**src/rtl/gf_inv_2027.sv**
```systemverilog
`default_nettype none
// ============================================================================
//  Module   : gf_inv_2027
//  Brief    : Sequential modular inverter for GF(Q), r = a^(Q-2) mod Q, using
//             left-to-right square-and-multiply over one Barrett multiplier
//             (one modular multiply per clock).
//  Revision : 1.0  - initial release
// ============================================================================
module gf_inv_2027 #(
    parameter int Q  = 2027,   // field prime
    parameter int QW = 11,     // element width, Q < 2^QW < 2Q
    parameter int MU = 2069    // floor(2^(2*QW) / Q)
) (
    input  logic          clk,
    input  logic          rst_n,
    input  logic          in_valid,
    output logic          in_ready,
    input  logic [QW-1:0] in_a,
    output logic          out_valid,
    input  logic          out_ready,
    output logic [QW-1:0] out_r,
    output logic          out_err
);

    localparam int IW = $clog2(QW);       // bit-index width
    localparam int XW = 2 * QW;           // full product width
    localparam int TW = 2 * QW + 2;       // Barrett intermediate width

    localparam logic [QW-1:0] c_q     = QW'(Q);
    localparam logic [QW-1:0] c_exp   = QW'(Q - 2);   // Fermat exponent
    localparam logic [TW-1:0] c_q_w   = TW'(Q);
    localparam logic [TW-1:0] c_mu_w  = TW'(MU);
    localparam logic [IW-1:0] c_idx_top = IW'(QW - 1);

    typedef enum logic [1:0] {
        IDLE = 2'd0,
        SQR  = 2'd1,
        MUL  = 2'd2,
        DONE = 2'd3
    } state_t;

    state_t        r_state;
    logic [QW-1:0] r_acc;
    logic [QW-1:0] r_base;
    logic [IW-1:0] r_idx;
    logic          r_err;

    state_t        w_state_nxt;
    logic [QW-1:0] w_acc_nxt;
    logic [QW-1:0] w_base_nxt;
    logic [IW-1:0] w_idx_nxt;
    logic          w_err_nxt;

    logic [QW-1:0] w_a_red;
    logic [QW-1:0] w_mul_b;
    logic [XW-1:0] w_x;
    logic [TW-1:0] w_prod;
    logic [TW-1:0] w_t;
    logic [TW-1:0] w_r0;
    logic [TW-1:0] w_r1;
    logic [QW-1:0] w_mm;

    // Handshake outputs; the result is only presented while in DONE.
    assign in_ready  = rst_n && (r_state == IDLE);
    assign out_valid = (r_state == DONE);
    assign out_r     = (r_state == DONE && !r_err) ? r_acc : '0;
    assign out_err   = (r_state == DONE) && r_err;

    // Operand may be in [Q, 2^QW); one subtract brings it into the field.
    assign w_a_red = (in_a >= c_q) ? (in_a - c_q) : in_a;

    // Barrett modular multiply: acc * (base in MUL, acc in SQR) mod Q.
    always_comb begin
        w_mul_b = (r_state == MUL) ? r_base : r_acc;
        w_x     = XW'(r_acc) * XW'(w_mul_b);
        w_prod  = TW'(w_x >> (QW - 1)) * c_mu_w;
        w_t     = w_prod >> (QW + 1);
        // Quotient estimate undershoots by at most two, so r0 < 3Q.
        w_r0    = TW'(w_x) - (w_t * c_q_w);
        w_r1    = (w_r0 >= c_q_w) ? (w_r0 - c_q_w) : w_r0;
        w_mm    = QW'((w_r1 >= c_q_w) ? (w_r1 - c_q_w) : w_r1);
    end

    // Next-state and datapath update for the square-and-multiply walk.
    always_comb begin
        w_state_nxt = r_state;
        w_acc_nxt   = r_acc;
        w_base_nxt  = r_base;
        w_idx_nxt   = r_idx;
        w_err_nxt   = r_err;
        case (r_state)
            IDLE: begin
                if (in_valid && in_ready) begin
                    w_base_nxt  = w_a_red;
                    w_acc_nxt   = QW'(1);
                    w_idx_nxt   = c_idx_top;
                    w_err_nxt   = (w_a_red == '0);
                    w_state_nxt = SQR;
                end
            end
            SQR: begin
                w_acc_nxt = w_mm;
                if (c_exp[r_idx]) begin
                    w_state_nxt = MUL;
                end else if (r_idx == '0) begin
                    w_state_nxt = DONE;
                end else begin
                    w_idx_nxt = r_idx - IW'(1);
                end
            end
            MUL: begin
                w_acc_nxt = w_mm;
                if (r_idx == '0) begin
                    w_state_nxt = DONE;
                end else begin
                    w_idx_nxt   = r_idx - IW'(1);
                    w_state_nxt = SQR;
                end
            end
            DONE: begin
                if (out_ready) begin
                    w_state_nxt = IDLE;
                end
            end
            default: begin
                w_state_nxt = IDLE;
            end
        endcase
    end

    // State and datapath registers; reset aborts any computation in flight.
    always_ff @(posedge clk or negedge rst_n) begin
        if (!rst_n) begin
            r_state <= IDLE;
            r_acc   <= '0;
            r_base  <= '0;
            r_idx   <= '0;
            r_err   <= 1'b0;
        end else begin
            r_state <= w_state_nxt;
            r_acc   <= w_acc_nxt;
            r_base  <= w_base_nxt;
            r_idx   <= w_idx_nxt;
            r_err   <= w_err_nxt;
        end
    end

endmodule
`default_nettype wire

```
**config.mk**
```make
export PLATFORM = asap7
export DESIGN_NAME = gf_inv_2027
export DESIGN_NICKNAME = d
export VERILOG_FILES = /design/src/rtl/gf_inv_2027.sv
export SDC_FILE = /design/constraint.sdc
export NUM_CORES = 1
export LEC_CHECK = 0
export CORE_ASPECT_RATIO = 0.5
export CORE_UTILIZATION = 44
export CORNER = BC
export DETAILED_ROUTE_END_ITERATION = 10
export DONT_BUFFER_PORTS = 1
export SYNTH_ARGS = -nofsm -noshare
export SYNTH_HDL_FRONTEND = slang
export SYNTH_SLANG_ARGS = --single-unit
```
**constraint.sdc**
```tcl
# times in ps, capacitances in fF
create_clock -name clk -period 1760 [get_ports clk]
set_input_delay 352 -clock clk [delete_from_list [all_inputs] [get_ports clk]]
set_output_delay 352 -clock clk [all_outputs]
set_load 3 [all_outputs]
```
# Yosys cells after proc, flatten, opt, wreduce, memory -nomap -nowiden
# Memories as Yosys holds them, arrays and structs flattened.
# Cells that the tools add are included.
[word_totals]
reg_bits = 29
latchBits = 0
ram_bits = 0
rom_bits = 16
n_memories = 1
[classes]
add_sub_neg = 5
n_mul = 3
div = 0
magnitude_cmp = 4
eq_ne = 7
n_shift = 0
mux = 18
n_bitwise = 0
n_reduce_logical = 15
[memory_table]
columns = ["name", "depth", "width", "read_ports", "rd_ports_with_merged_regs", "write_ports", "line_no", "text"]
rows = [
  ["(name not given)", 16, 1, 1, 0, 0, "103", "if (c_exp[r_idx]) begin"],
]
[ops]
columns = ["op", "count"]
rows = [
  ["$mux W11", 5],
  ["$ge A24 B11 Y1 const B", 2],
  ["$mul A12 B12 Y24 const B", 1],
  ["$mux W24", 1],
  ["$sub A22 B23 Y24", 1],
  ["$sub A24 B11 Y24 const B", 1],
  ["$mul A12 B11 Y23 const B", 1],
  ["$mul A11 B11 Y22", 1],
  ["$pmux W11 S2", 1],
  ["$sub A11 B11 Y11 const B", 2],
  ["$mux W4", 3],
  ["$pmux W4 S3", 1],
  ["$ge A11 B11 Y1 const B", 1],
  ["$logic_not A11 Y1", 1],
  ["$mux W2", 5],
  ["$pmux W2 S4", 1],
  ["$reduce_and A3 Y1", 2],
  ["$lt A4 B5 Y1 const B", 1],
  ["$eq A2 B2 Y1 const B", 2],
  ["$logic_and A1 B1 Y1", 4],
  ["$logic_not A4 Y1", 1],
  ["$ne A2 B1 Y1 const B", 2],
  ["$reduce_and A2 Y1", 2],
  ["$sub A4 B1 Y4 const B", 1],
  ["9 further kinds", 9],
]

# Logic depth before layout (Yosys ltp)
[logic_depth]
word_depth = 11
depth_mapped = 72

# Worst setup path after synthesis
# No wires, ideal clock.
[synth_timing]
path_type = "register -> register"
from = "register r_state[1]"
to = "register r_acc[0]"
setup_ps = 15.4
t_arrival_ps = 1748.9
t_required_ps = 1744.6
path_slack_ps = -4.3
stages_incl_launch_ff = 68
n_path_buf = 6
period_less_slack_ps = 1764.3
path_cell_list = "DFFASRHQNx1 > BUFx6f > INVx4 > NAND2x1 > BUFx2 > AO21x1 > BUFx2 > NOR2x1 > FAx1 > INVx1 > FAx1 > INVx1 > FAx1 > INVx1 > FAx1 > INVx1 > FAx1 > BUFx2 > (+32 left out) > XNOR2x2 > INVx1 > OA211x2 > OR5x1 > AOI211x1 > AND5x1 > XNOR2x2 > FAx1 > INVx1 > OR3x1 > OA211x2 > OR5x1 > BUFx6f > OAI22x1 > AND4x2 > OA31x2 > XNOR2x2 > AOI22x1"
[synth_between]
elab_chain_len = 11
word_cells_on_any_way = 21
[synth_lines]
columns = ["element", "line_no", "text"]
rows = [
  ["from (decl)", "42", "state_t r_state;"],
  ["from (signal assigned)", "140", "r_state <= w_state_nxt;"],
  ["$eq A2 B2 Y1", "74, 91", ""],
  ["$mux W11", "74", "w_mul_b = (r_state == MUL) ? r_base : r_acc;"],
  ["$mul A11 B11 Y22", "75", "w_x = XW'(r_acc) * XW'(w_mul_b);"],
  ["$mul A12 B12 Y24", "76", "w_prod = TW'(w_x >> (QW - 1)) * c_mu_w;"],
  ["$mul A12 B11 Y23", "79", "w_r0 = TW'(w_x) - (w_t * c_q_w);"],
  ["$sub A22 B23 Y24", "79", ""],
  ["$sub A24 B11 Y24 or $ge A24 B11 Y1 (tied branches)", "80", "w_r1 = (w_r0 >= c_q_w) ? (w_r0 - c_q_w) : w_r0;"],
  ["$mux W24", "80", ""],
  ["$ge A24 B11 Y1 or $sub A11 B11 Y11 (tied branches)", "81", "w_mm = QW'((w_r1 >= c_q_w) ? (w_r1 - c_q_w) : w_r1);"],
  ["$mux W11", "81", ""],
  ["$pmux W11 S2", "91", "case (r_state)"],
  ["to (signal assigned)", "141", "r_acc <= w_acc_nxt;"],
  ["to (decl)", "43", "logic [QW-1:0] r_acc;"],
]
# Parallel ways exist; a longest one is shown, timed or not.
# A chain may end at the register's enable or synchronous reset.

# Final worst setup path
# Same ends and word-level chain as after synthesis.

==> key figures <==
Setup path
  – Crit path max-delay cell type: DFFASRHQNx1
  – WP data arrival: ~1700 ps
  – Largest delay contributor family on the critical path: simple AND/OR/NAND/NOR gates
  – Data required time of the critical path: 1781 ps
  – Crit-path max FO: 15
  – Crit Path Category: reg -> reg
  – Worst path bufs/invs: 15
  – CP max stage delay: 50 ps
  – Crit start category: register
  – Top cell by count, worst path: FAx1
  – CP Capture Type: register

Hold path
  – Hold crit path type: reg -> reg

Clock network
  – Root buffer cell: BUFx8
  – Worst skew pair latency: 36 ps
  – CTS Sinks: 29
  – Longest Clk Path Bufs: 2
  – CTS Hold Buffers Added: 0
  – CTS H-tree depth: 2
  – CTS tree: done
  – Num CTS Buffers: 5
  – Clock-pin slew on the worst setup and hold paths: 11 ps

Logic synthesis
  – Asr flop ratio synth: 100.0%
  – Ys Warns: 1
  – Syn Area/Cell: 0.1121 um2
  – Yosys reg bits: 29
  – Post-Synthesis Cells: between 1500 and 2000
  – Post-Syn Area: 181.0 um2
  – Netlist cell types: 52
  – Sequential area share after synthesis: 6.073%
  – Ys flop type: DFFASRHQNx1

Die
  – Core area: about 400 um2
  – Core Rows: 52
  – Die H: 16.34 um
  – Initial Util: 45.05%
  – Ports: 29
  – Die X: 30.68 um
  – Die area: 501.4 um2

GRT
  – M2 usage in global routing: between 20% and 30%
  – First-pass GRT wire length: between 6000 and 7000 um
  – M4 Track Usage GR: 1.379%
  – GR peak layer: M2
  – GR Util All Layers: 9.327%
  – Vias in the first global route: roughly 13000
  – GRT overflow: 0
  – Grt M3 use: 19.26%
  – Largest net degree at the start of global routing: 31

Drt
  – DR pass1 iterations: 4
  – # DRC: 0
  – M3 WL post-DR: roughly 1900 um
  – Vias per cell: 7.694
  – M2 Routed Length: 1555 um
  – Total Routed Length: 3872 um
  – DRT antenna net count: 0
  – M4 WL: 364 um
  – Vias: 13730
  – Routed len/inst: between 2 and 2.5 um
  – DR iter-0 viols: 393

Placement
  – Placed Instances: between 1500 and 2000
  – Post-DP HPWL: 3277 um
  – Gp weighted congestion: 0.6284
  – IO buf count: 0

STA
  – Post-layout minimum cycle time: 1706 ps
  – Final Slew Violations: 0
  – Final hold violations: 0
  – Final Skew: approximately 2.1 ps
  – Fmax: 0.5863 GHz
  – Tcrit/Tclk final: 96.91%
  – Slew @ Worst Pin: 177.5 ps
  – Worst slew margin relative to its limit: 44.52%
  – Final setup vio count: 0

Finish
  – Final Instance Count excl. Fillers: between 1500 and 2000
  – Area Growth Syn to Fin: 4.341%
  – Nets: 1799
  – # diodes: 0
  – Share of cells above drive strength 1: ~33%

Status
  – Status: finished clean

Job
  – Maximum Capacitance Violations: 0
-- worst paths after layout --
kind	from	cells after the start	end	slack, ps
setup / recovery	r_state[1]	68	r_acc[0]	54
hold / removal	r_idx[3]	1	r_idx[3]	40
setup reg to reg	r_state[1]	68	r_acc[0]	54
hold reg to reg	r_idx[3]	1	r_idx[3]	40
max in group asynchronous	rst_n	0	r_base[4]	1449
min in group asynchronous	rst_n	0	r_idx[1]	297
-- registers in the layout, summed over array words and instances (netlist names) --
name / count
r_acc: 11
r_base: 11
r_idx: 4
r_state: 2
r_err: 1
-- synthesized netlist by cell type (10+ instances only) --
master	number	share of area [%]
OA21x2	48	2.7
MAJx2	27	2.0
AO21x1	78	3.8
INVx1	264	6.4
AOI22x1	10	0.81
BUFx2	63	2.5
FAx1	131	15
AND5x1	10	0.64
DFFASRHQNx1	29	6.1
AOI21x1	18	1.2
XNOR2x2	135	12
NAND2x1	91	4.4
OR5x1	12	0.77
AO32x1	19	1.2
AOI211x1	10	0.97
AND4x1	24	1.4
OAI21x1	34	2.2
AND3x1	84	4.1
OR2x2	58	2.8
AND2x2	65	3.1
XOR2x2	59	5.2
OA211x2	24	1.5
OR3x1	58	2.8
AO221x1	10	0.81
NOR2x1	139	6.7
OA31x2	10	1.2
OR4x1	23	1.3
-- layer usage --
layer | up-vias | share of wire [%]
M7 | - | 0
M6 | 0 | 0
M5 | 0 | 1.1
M4 | 36 | 9.4
M3 | 802 | 49
M2 | 7808 | 40
M1 | 5088 | -
-- kinds of logic (layout without fill, tap and decap cells) --
kind of cell	after synthesis	count (layout)	synth area share [%]
compound gates	297	297	19.72
xor+xnor	199	199	17.67
simple gates	590	591	30.08
flops	29	29	6.073
buf+inv	341	351	9.706
other cells	1	29	0.02416
fa+ha+maj	158	158	16.73
-- stage by stage --
stage | hold slack [ps] | setup TNS (ps) | worst slack [ps] | area (um2) | util [%]
after CTS | 40.24 | 0 | 0.6142 | 186.9 | 46.52
after global placement | 39.42 | -458.7 | -52.44 | 184.0 | 45.79
final | 40.10 | 0 | 54.39 | 188.9 | 47.00
after detailed placement | 39.98 | -753.7 | -80.51 | 184.0 | 45.79
after floorplan | 37.89 | 0 | 15.70 | 182.3 | -
after global routing | 41.96 | -0.2628 | -0.2628 | 188.9 | 47.00
-- cells in the final DEF (no fill, tap or decap), types with 19 or more instances in the layout --
cell           n
DFFASRHQNx1   29
INVx1        262
MAJx2         27
AND4x1        24
OAI21x1       34
BUFx3         70
OR3x1         58
OR4x1         23
XNOR2x2      135
TIEHIx1       29
AO32x1        19
OA21x2        48
OA211x2       24
AND2x2        65
NAND2x1       90
AND3x1        84
NOR2x1       139
FAx1         131
XOR2x2        59
AO21x1        76
OR2x2         58
-- repair_timing --
item	4_1_cts	5_1_grt
hold endpoints to repair	0	0
resized for setup	1	7
pin swaps	10	16
gates cloned	0	1
setup endpoints to repair	11	11
setup buffers	18	16
-- layout make-up --
type	instances	area (um2)
clock buffers	6	1.108
well taps	131	3.820
fillers	2134	213.0
flip-flops and latches	29	10.99
clock inverters	2	0.1458
repair buffers	74	6.707
multi-input cells	1245	152.8
tie cells	29	1.268
inverters	269	12.00
Power is left out: the tool's default activity adds up to more than one toggle a clock period on the data nets, which glitch-free logic cannot reach.
